==> config.mk <==
export PLATFORM = ihp-sg13g2
export DESIGN_NAME = duc_fs4_tx
export DESIGN_NICKNAME = d
export VERILOG_FILES = /design/src/rtl/duc_fs4_tx.sv
export SDC_FILE = /design/constraint.sdc
export NUM_CORES = 1
export LEC_CHECK = 0
export BUFFER_PORTS_ARGS = -buffer_cell sg13g2_buf_4
export CAP_MARGIN = 20
export CORE_UTILIZATION = 57
export CTS_BUF_LIST = sg13g2_buf_8
export DETAILED_ROUTE_END_ITERATION = 8
export PLACE_DENSITY = 0.81
export REMOVE_ABC_BUFFERS = 1
export SYNTH_ARGS = -nofsm -noshare
export SYNTH_HDL_FRONTEND = slang
export SYNTH_SLANG_ARGS = --single-unit
==> constraint.sdc <==
create_clock -name clk -period 2.75 [get_ports clk]
set_input_delay 0 -clock clk [delete_from_list [all_inputs] [get_ports clk]]
set_output_delay 0 -clock clk [all_outputs]
set_load 0.05 [all_outputs]
==> src/rtl/duc_fs4_tx.sv <==
// Transmit digital upconverter: 2-entry I/Q input FIFO, linear interpolation by R,
// and an exact FS/4 real mixer that drives a registered DAC sample stream.
module duc_fs4_tx #(
  parameter int unsigned WI = 16,
  parameter int unsigned R  = 4
) (
  input  logic                 clk,
  input  logic                 rst,
  input  logic                 en,
  input  logic signed [WI-1:0] i_in,
  input  logic signed [WI-1:0] q_in,
  input  logic                 iq_in_val,
  output logic                 iq_in_rdy,
  output logic signed [WI-1:0] dac_out,
  output logic                 dac_val,
  output logic                 underrun,
  output logic [15:0]          underrun_cnt
);
  localparam int unsigned L  = $clog2(R);
  localparam int unsigned DW = WI + 1;
  localparam int unsigned AW = WI + L + 1;
  localparam int unsigned CW = 16;
  localparam logic [L-1:0] M_LAST = L'(R - 1);
  localparam logic signed [WI-1:0] S_MIN = {1'b1, {(WI-1){1'b0}}};
  localparam logic signed [WI-1:0] S_MAX = {1'b0, {(WI-1){1'b1}}};

  typedef enum logic {IDLE = 1'b0, RUN = 1'b1} state_t;
  state_t state, state_nxt;

  logic signed [WI-1:0] fifo_i [2];
  logic signed [WI-1:0] fifo_q [2];
  logic                 wr_ptr, rd_ptr;
  logic [1:0]           count, count_nxt;
  logic                 push, pop, fifo_empty;
  logic                 start, stop, fetch;

  logic signed [WI-1:0] cur_i, cur_q, prev_i, prev_q;
  logic signed [AW-1:0] acc_i, acc_q;
  logic signed [DW-1:0] delta_i, delta_q;
  logic signed [WI-1:0] v_i, v_q, neg_i, neg_q, mix;
  logic [L-1:0]         m;
  logic [1:0]           p;

  always_ff @(posedge clk) begin
    if (rst) state <= IDLE;
    else     state <= state_nxt;
  end

  // Run control: start pops the first sample, fetch marks the end of each R-cycle period.
  always_comb begin
    state_nxt = state;
    start     = 1'b0;
    stop      = 1'b0;
    fetch     = 1'b0;
    case (state)
      IDLE: begin
        if (en && !fifo_empty) begin
          state_nxt = RUN;
          start     = 1'b1;
        end
      end
      RUN: begin
        if (!en) begin
          state_nxt = IDLE;
          stop      = 1'b1;
        end else if (m == M_LAST) begin
          fetch = 1'b1;
        end
      end
      default: state_nxt = IDLE;
    endcase
  end

  assign fifo_empty = (count == 2'd0);
  assign push       = iq_in_val && iq_in_rdy;
  assign pop        = start || (fetch && !fifo_empty);

  always_comb begin
    count_nxt = count;
    case ({push, pop})
      2'b10:   count_nxt = count + 2'd1;
      2'b01:   count_nxt = count - 2'd1;
      default: count_nxt = count;
    endcase
  end

  // Ready follows the next count, so a full FIFO can never accept a push.
  always_ff @(posedge clk) begin
    if (rst) begin
      fifo_i    <= '{default: '0};
      fifo_q    <= '{default: '0};
      wr_ptr    <= 1'b0;
      rd_ptr    <= 1'b0;
      count     <= 2'd0;
      iq_in_rdy <= 1'b0;
    end else begin
      if (push) begin
        fifo_i[wr_ptr] <= i_in;
        fifo_q[wr_ptr] <= q_in;
        wr_ptr         <= ~wr_ptr;
      end
      if (pop) rd_ptr <= ~rd_ptr;
      count     <= count_nxt;
      iq_in_rdy <= (count_nxt < 2'd2);
    end
  end

  // acc holds v scaled by R; floor shift recovers the interpolated sample.
  always_comb begin
    delta_i = DW'(cur_i) - DW'(prev_i);
    delta_q = DW'(cur_q) - DW'(prev_q);
    v_i     = WI'(acc_i >>> L);
    v_q     = WI'(acc_q >>> L);
    neg_i   = (v_i == S_MIN) ? S_MAX : -v_i;
    neg_q   = (v_q == S_MIN) ? S_MAX : -v_q;
    case (p)
      2'd0:    mix = v_i;
      2'd1:    mix = neg_q;
      2'd2:    mix = neg_i;
      default: mix = v_q;
    endcase
  end

  always_ff @(posedge clk) begin
    if (rst || stop) begin
      cur_i  <= '0;
      cur_q  <= '0;
      prev_i <= '0;
      prev_q <= '0;
      acc_i  <= '0;
      acc_q  <= '0;
      m      <= '0;
      p      <= 2'd0;
    end else if (start) begin
      cur_i  <= fifo_i[rd_ptr];
      cur_q  <= fifo_q[rd_ptr];
      prev_i <= '0;
      prev_q <= '0;
      acc_i  <= '0;
      acc_q  <= '0;
      m      <= '0;
      p      <= 2'd0;
    end else if (state == RUN) begin
      m <= m + L'(1);
      p <= p + 2'd1;
      if (fetch) begin
        acc_i  <= AW'(cur_i) <<< L;
        acc_q  <= AW'(cur_q) <<< L;
        prev_i <= cur_i;
        prev_q <= cur_q;
        cur_i  <= fifo_empty ? '0 : fifo_i[rd_ptr];
        cur_q  <= fifo_empty ? '0 : fifo_q[rd_ptr];
      end else begin
        acc_i <= acc_i + AW'(delta_i);
        acc_q <= acc_q + AW'(delta_q);
      end
    end
  end

  always_ff @(posedge clk) begin
    if (rst) begin
      dac_out      <= '0;
      dac_val      <= 1'b0;
      underrun     <= 1'b0;
      underrun_cnt <= '0;
    end else begin
      dac_val  <= (state == RUN);
      dac_out  <= (state == RUN) ? mix : '0;
      underrun <= fetch && fifo_empty;
      if (fetch && fifo_empty && (underrun_cnt != '1))
        underrun_cnt <= underrun_cnt + CW'(1);
    end
  end

endmodule

[Yosys cells after proc, flatten, opt, wreduce, memory -nomap -nowiden]
Index checks and enable logic that the tools add are counted.
Storage, ports and cells
  register bits after elaboration: 210
  input port bits: 36
  logic and storage cells: 99
Cells by class
  $add $sub $neg: 11
  magnitude comparators: 4
  equal/unequal tests: 8
  muxes and demuxes: 33
  bitwise logic cells: 5
  reduce and logical (&&, ||, !) cells: 17
Operator list (count)
  two-way mux 16 bit: 17
  bitwise mux 32 bit: 2
  case mux 16 bit (3 select lines): 1
  adder 19 x 17 -> 19 bit: 2
  two-way mux 19 bit: 2
  subtractor 16 x 16 -> 17 bit: 2
  equality test 16 bit (second input constant): 2
  negator 16 bit: 2
  adder 16 x 1 -> 16 bit (second input constant): 1
  demux 16 bit (select 1 bit): 1
  != test 16 bit (second input constant): 1
  two-way mux 1 bit: 8
  adder 2 x 1 -> 2 bit (second input constant): 3
  equality test 2 bit (second input constant): 3
  logical AND 1 bit: 6
  equality test 2 x 1 -> 1 bit (second input constant): 2
  greater-or-equal comparator 2 bit (second input constant): 2
  zero test 2 bit: 2
  NOT 1 -> 2 bit: 2
  case mux 2 bit (2 select lines): 1
  AND reduction 2 bit: 2
  nonzero test 2 bit: 2
  OR reduction 2 bit: 2
  NOT 1 bit: 3
  6 further kinds: 7

[Depth between registers and ports, before layout]
Gate-level depths: netlist (run 1).
  depth in word-level cells: 9
  gate-level depth with buffers: 24

[Worst setup path before layout (run 1)]
Ideal clock, no wire load.
  path kind: flip-flop to flip-flop
  start point: reg acc_i[1]
  end point: reg acc_i[10]
  library setup time: 0.129 ns
  arrival: 2.420 ns
  data required time: 2.621 ns
  setup slack: 0.201 ns
  cell stages (with the launch flop): 21
  buffers on the path: 4
  clock period less this slack: 2.549 ns
  path through: dfrbpq_1 -> nor2b_2 -> buf_4 -> o21ai_1 -> a221oi_1 -> and3_1 -> nor3_2 -> a221oi_1 -> buf_4 -> nor4_2 -> or3_1 -> buf_1 -> o21ai_1 -> buf_2 -> nand3_1 -> nand2b_1 -> mux2_1 -> nor4_1 -> mux2_1 -> and3_1 -> nor3_1
Between the ends
  word-level cells in the longest chain between the ends: 2
RTL lines
  start, declared: line 38  | logic signed [AW-1:0] acc_i, acc_q;
  start signal, assigned: line 147  | acc_i <= AW'(cur_i) <<< L;
  start signal, assigned: line 154  | acc_i <= acc_i + AW'(delta_i);
  adder 19 x 17 -> 19 bit: line 154
  two-way mux 19 bit: line 146  | if (fetch) begin
No other way between the ends.
A chain may end at the register's enable or synchronous reset.

[Worst setup path in the final report (run 1)]
Same ends and word-level chain as after synthesis.

==> results.yml, run 1 <==
setup_path:
  cp.required_ns: 2.89
  max_stage_delay_ns: 0.19
  reg2regPathDepth: 22
  r2r_end: "acc_i[10]"
  worstPathMaxFanout: 5
  arrival_ns: 2.92
  crit_chain: "nor2b_2 -> buf_2 -> and3_2 -> a221oi_1 -> buf_2 -> a21oi_1 -> nor3_2 -> a221oi_1 -> buf_2 -> nor4_2 -> buf_2 -> nor3_2 -> a21o_1 -> buf_1 -> nand4_1 -> buf_2 -> nand2_2 -> o21ai_1 -> nor4_2 -> mux2_1 -> and3_1 -> nor3_2"
  critPathLaunchType: "flop"
  cp_top_family: "simple AND/OR/NAND/NOR gates"
  cp.depth: 22
  crit_path_top_delay_cell: "dfrbpq_2"
  r2r-start: "acc_i[1]"
  rrSetupSlack_ns: -0.03
  path_class: "reg -> reg"
  path_buf_inv: 6
  end_kind: "flop"
  crit_top_cell: "buf_2"
clock_network:
  clock_latency_ns: 0.28
  cts_root_buf: "buf_8"
  numClockSinks: 208
  clkTransAtPathRegs_ns: 0.03
  clk_path_buf_depth: 3
  cts_buffers: 32
  h-tree-depth: 2
  tritoncts: "done"
worst_hold_path:
  min_to: "fifo_i[13]"
  worstHoldPathCells: 4
  min_path_type: "in -> reg"
  min_from: "iq_in_val"
timing:
  drv_fanout: 0
  fmax_ghz: 0.3603
  period_share: 1.009
  rsz0062_at_grt: "yes"
  hold_violations: 0
  tns_ns: -0.02583
  drv_slew: 0
  setup_viol_count_final: 1
  clock-skew-final_ns: 0.01555
  worst_pin_slew_ns: 0.6852
  max_slew_margin: 0.7267
  period_needed_ns: 2.776
  hold-worst-slack_ns: 0.1125
  setup_ws_ns: -0.02583
route:
  drtAntennaViolNets: 0
  wl_metal2_um: 26250
  num_vias: 13130
  metal3_length_um: 20520
  drcViolationCount: 0
  drt_first_pass_iters: 5
  routed_wl_um: 49180
  drtIter0Drc: 798
  wire_per_inst_um: 22.22
  dr_wl_metal4_um: 2346
  via_per_inst: 5.931
cells_and_area:
  antenna_cells: 0
  area_delta_synth_final_pct: 12.38
  fill_cells: 2314
  regArea_um2: 10200
  final_layout_size_suffix_gt1_frac: 0.08812
  multi_input_area_um2: 13740
  nets: 2247
  fin_util: 0.6519
floorplan:
  die_w_um: 250.0
  n_tap_cell: 0
  start_util: 0.5801
  die_area_um2: 62500
  fp.coreArea_um2: 45420
  floorplan.rows: 56
  die_y_um: 250.0
  io-pin-count: 71
pwr:
  p_total_mw: 9.958
  combPwrFrac: 0.378
  power.density_nw_per_um2: 336.4
  power.share.switching: 0.3086
  p_int_mw: 6.884
  switching_power_mw: 3.073
  clock_power_share: 0.166
  p_leak_nw: 1133
  peakVddDrop_uv: 7383
  p_seq_frac: 0.456
placement:
  dpl.hpwl_um: 37620
  dp_slack_ns: -0.07766
  port_buffers: 70
  gp_congestion: 0.4885
outcome:
  violations: "negative setup slack"
  status: "complete, but fails checks"
synth:
  ys.flop_type: "dfrbpq_1"
  ys_seq_area_frac: 0.3868
  yosysMostFrequentCell: "nand2_1"
  netlist_top_cells_area: "dfrbpq_1 39%, a21oi_1 9.4%, nand2_1 8.6%"
  ys_ff_latch: 208
  synth_commonest_cells: "314 x nand2_1, 272 x a21oi_1, 208 x dfrbpq_1"
  yosysWarnings: 1
  netlist_area_um2: 26350
  synth.distinct_cells: 42
  yosys.area.top_type: "dfrbpq_1"
  avgSynthCellArea_um2: 13.90
  synth_cells: 1895
  synth_top_area_frac: 0.3868
flow_run:
  maxCapViolations: 0
grt:
  grt_pass1_wl_um: 78310
  grt_pass1_vias: 12540
  grt_max_degree: 9
  grtUsageTotal: 0.1012
  antenna_found_initial: 0
  grt-ovfl-total: 0
==> power by group through the flow <==
stage	Combinational, mW	Sequential, mW	Clock (mW)
final	3.77	4.54	1.66
after global placement	3.27	4.57	0
after CTS	3.44	4.54	1.68
after floorplan	2.46	4.64	0
after detailed placement	3.37	4.58	0
after global routing	4.11	4.56	1.78
==> through the flow <==
stage	area [um^2]	instances
3_5_place_dp	27720	2101
5_1_grt	29610	2213
6_report	29610	2213
3_3_place_gp	27720	2101
2_1_floorplan	25560	1873
4_1_cts	29170	2180
==> cell families (layout without fill, tap and decap cells) <==
logic type,count (synthesis),count (layout),synth area share
buffers and inverters,278,389,0.09731
other,1,208,0.0002755
XOR/XNOR,119,119,0.06556
AO/OA/AOI/OAI,471,471,0.1740
AND/OR/NAND/NOR,791,791,0.2477
multiplexers,27,27,0.02844
flip-flops,208,208,0.3868
==> cell usage in the layout (no fill, tap or decap), drive strengths merged, types with 20 or more instances in the layout <==
| master | count |
|---|---|
| nand2b | 53 |
| a21o | 20 |
| nand3 | 23 |
| dlygate4sd3 | 34 |
| nor2 | 180 |
| a22oi | 33 |
| and2 | 20 |
| dfrbpq | 208 |
| tiehi | 208 |
| xnor2 | 91 |
| inv | 52 |
| nor2b | 82 |
| a21oi | 286 |
| xor2 | 28 |
| nand2 | 316 |
| buf | 303 |
| o21ai | 113 |
| nor3 | 64 |
==> state kept, by name, summed over array words and instances (netlist names) <==
| name | flops |
|---|---|
| m | 2 |
| acc_i | 18 |
| iq_in_rdy | 1 |
| count | 2 |
| cur_i | 16 |
| prev_q | 16 |
| acc_q | 18 |
| cur_q | 16 |
| fifo_q | 32 |
| dac_out | 16 |
| rd_ptr | 1 |
| state | 1 |
| fifo_i | 32 |
| prev_i | 16 |
| dac_val | 1 |
| p | 2 |
| wr_ptr | 1 |
| underrun_cnt | 16 |
| underrun | 1 |
==> per-layer routing <==
layer / up-vias / share of wire / global-route usage
Metal1: 6848 / - / -
Metal4: 4 / 0.048 / 0.001600
Metal5: - / 0.0012 / 0
Metal3: 446 / 0.42 / 0.1545
Metal2: 5828 / 0.53 / 0.2591
==> repair_timing <==
item | 4_1_cts | 5_1_grt
setup buffers | 9 | 33
pin swaps | 8 | 59
endpoints found under the hold margin | 65 | 0
hold buffers | 34 | 0
setup endpoints to repair | 7 | 24
resized for setup | 2 | 37
==> area by class of cell <==
| type | count | area share |
|---|---|---|
| clock buffer | 33 | 0.02629 |
| sequential | 208 | 0.3446 |
| clock inverter | 3 | 0.0007967 |
| timing repair buffer | 304 | 0.1042 |
| inverter | 49 | 0.009131 |
| multi-input combinational | 1408 | 0.4640 |
| tie | 208 | 0.05099 |
==> tightest hold or removal path, stage by stage <==
cell,delay [ns]
buf_4,0.07
and3_1,0.16
nand2_1,0.07
a21oi_1,0.05
==> worst max-delay path by stage <==
stage / slack (ns) / startpoint / to
6_report: -0.03 / acc_i[1] / acc_i[10]
5_1_grt: -0.19 / acc_i[1] / acc_i[10]
4_1_cts: 0.0004 / prev_i[1] / acc_i[17]
3_5_place_dp: -0.08 / acc_i[1] / acc_i[12]
3_3_place_gp: 0.06 / acc_i[1] / acc_i[16]
2_1_floorplan: -1.25 / state / cur_i[0]
No activity file was read; power rests on OpenSTA's default activity.
==> inputs of run 2 (changes only) <==
--- a/config.mk
+++ b/config.mk
@@ -8,10 +8,11 @@
 export BUFFER_PORTS_ARGS = -buffer_cell sg13g2_buf_4
 export CAP_MARGIN = 20
 export CORE_UTILIZATION = 57
-export CTS_BUF_LIST = sg13g2_buf_8
+export CTS_BUF_LIST = sg13g2_buf_4
 export DETAILED_ROUTE_END_ITERATION = 8
 export PLACE_DENSITY = 0.81
 export REMOVE_ABC_BUFFERS = 1
+export SKIP_LAST_GASP = 1
 export SYNTH_ARGS = -nofsm -noshare
 export SYNTH_HDL_FRONTEND = slang
 export SYNTH_SLANG_ARGS = --single-unit
==> results.yml, run 2 (same netlist as run 1, synthesis figures left out) <==
outcome:
  status: "finished, final reports clean"
grt:
  grt_max_degree: 9
  grt_pass1_vias: 12640
  antenna_found_initial: 0
  grt-ovfl-total: 0
  grt_pass1_wl_um: 78780
  grtUsageTotal: 0.1022
cells_and_area:
  finish.instance_area_um2: 29610
  antenna_cells: 0
  final_common_cell: "nand2_1"
  nets: 2261
  biggestRegsByFlops: "fifo_i: 32 flops, fifo_q: 32 flops"
  final_layout_size_suffix_gt1_frac: 0.08901
  area_delta_synth_final_pct: 12.40
  final_cell_mix: "312 x nand2_1, 266 x a21oi_1, 208 x tiehi"
route:
  top_layer: "Metal5"
  routed_wl_um: 49440
  num_vias: 13210
  wl_metal2_um: 26610
  metal3_length_um: 20740
  drtIter0Drc: 786
  drt_first_pass_iters: 4
  dr_wl_metal4_um: 2075
  drcViolationCount: 0
  via_per_inst: 5.879
  wire_per_inst_um: 22.00
  drtAntennaViolNets: 0
setup_path:
  arrival_ns: 3.02
  cp.required_ns: 3.02
  crit_chain: "nand2b_2 -> o21ai_1 -> a221oi_1 -> a21o_1 -> nand4_1 -> a22oi_1 -> buf_8 -> nor4_2 -> nor3_2 -> a22oi_1 -> buf_2 -> nor4_1 -> nor4_2 -> and2_1 -> a221oi_1 -> nand4_1 -> a21o_1 -> a21o_1"
  crit_top_cell: "a21o_1"
  critPathLaunchType: "flop"
  crit_path_top_delay_cell: "nor4_1"
  r2r-start: "acc_i[0]"
  path_class: "reg -> reg"
  reg2regPathDepth: 18
  worstPathMaxFanout: 5
  end_kind: "flop"
  r2r_end: "acc_i[16]"
  max_stage_delay_ns: 0.23
  rrSetupSlack_ns: 0.005
placement:
  placed_cell_area_um2: 27720
  port_buffers: 70
  dp_slack_ns: -0.07766
  dpl.hpwl_um: 37620
  gp_congestion: 0.4885
pwr:
  power.density_nw_per_um2: 329.1
  p_leak_nw: 1122
  peakVddDrop_uv: 8111
timing:
  setup_viol_count_final: 0
  tns_ns: 0
  clock-skew-final_ns: 0.02040
  setup_ws_ns: 0.005204
  drv_slew: 0
  fmax_ghz: 0.3643
  rsz0062_at_grt: "yes"
  period_share: 0.9981
  worst_pin_slew_ns: 0.6829
  hold_violations: 0
  drv_fanout: 0
  period_needed_ns: 2.745
  hold-worst-slack_ns: 0.1597
  max_slew_margin: 0.7276
clock_network:
  clock_latency_ns: 0.39
  cts_root_buf: "buf_4"
  tritoncts: "done"
  h-tree-depth: 3
  cts_buffers: 46
  clkTransAtPathRegs_ns: 0.05
  clk_path_buf_depth: 3
  numClockSinks: 208
floorplan:
  die_y_um: 250.0
  fp.coreArea_um2: 45420
  start_util: 0.5801
  io-pin-count: 71
  die_w_um: 250.0
  floorplan.rows: 56
  n_tap_cell: 0
  die_area_um2: 62500
worst_hold_path:
  worstHoldPathCells: 4
  min_path_type: "in -> reg"
  min_from: "i_in[12]"
  min_to: "fifo_i[28]"
flow_run:
  maxCapViolations: 0
[run 2: cell types whose count changed in the layout (fill, tap and decap cells not counted), moves of 2 or more]
cell / before / now
nor3_1: 55 / 57
a21oi_1: 264 / 266
dfrbpq_1: 201 / 203
buf_2: 13 / 9
a21oi_2: 22 / 20
dlygate4sd3_1: 34 / 37
inv_1: 48 / 65
buf_8: 35 / 2
inv_2: 3 / 5
dfrbpq_2: 7 / 5
buf_4: 71 / 120
nor3_2: 9 / 7
[run 2: what timing repair did]
item | 4_1_cts | 5_1_grt
cloned | 0 | 0
hold buffers | 37 | 0
gates resized for setup | 2 | 27
setup buffers | 6 | 33
endpoints found under the setup margin | 7 | 24
endpoints found under the hold margin | 74 | 0
pin swaps | 6 | 56
[run 2: routing by layer]
metal | vias up | GRT usage
Metal5 | - | 0
Metal1 | 6903 | -
Metal3 | 415 | 0.1558
Metal2 | 5890 | 0.2621
Metal4 | 3 | 0.001739
[run 2: layout make-up]
class | instances | area [um^2]
Timing Repair Buffer | 304 | 3106
Sequential cell | 208 | 10200
Inverter | 49 | 270.3
Fill cell | 2336 | 15800
Tie cell | 208 | 1510
Clock inverter | 21 | 119.8
Multi-Input combinational cell | 1408 | 13700
Clock buffer | 49 | 711.2
[run 2: critical path: cells and delay by family, from the launching register on]
family	cells	cell delay, ns
DFF	1	0.20
AOI/OAI and AO/OA	8	1.08
and+or+nand+nor	8	1.12
buffers and inverters	2	0.23
[run 2: per-stage QoR]
step / std cells / total power [mW] / util
final: 2247 / 9.746 / 0.6520
after detailed placement: 2101 / 7.952 / 0.6103
after floorplan: 1873 / 7.096 / -
after global placement: 2101 / 7.838 / 0.6103
after CTS: 2214 / 9.418 / 0.6435
after global routing: 2247 / 10.26 / 0.6520
[run 2: how the worst max path moves through the flow]
stage / slack [ns] / start / end / cells past startpoint
6_report: 0.005 / acc_i[0] / acc_i[16] / 18
5_1_grt: -0.17 / acc_i[0] / acc_i[16] / 18
4_1_cts: -0.0007 / prev_i[1] / acc_i[12] / 19
3_5_place_dp: -0.08 / acc_i[1] / acc_i[12] / 17
3_3_place_gp: 0.06 / acc_i[1] / acc_i[16] / 18
2_1_floorplan: -1.25 / state / cur_i[0] / 6
[run 2: report_power, final]
part | internal (mW) | switching (mW) | total (mW)
clock | 0.679 | 0.770 | 1.45
sequential | 4.37 | 0.149 | 4.52
combinational | 1.63 | 2.15 | 3.77
total | 6.68 | 3.07 | 9.75
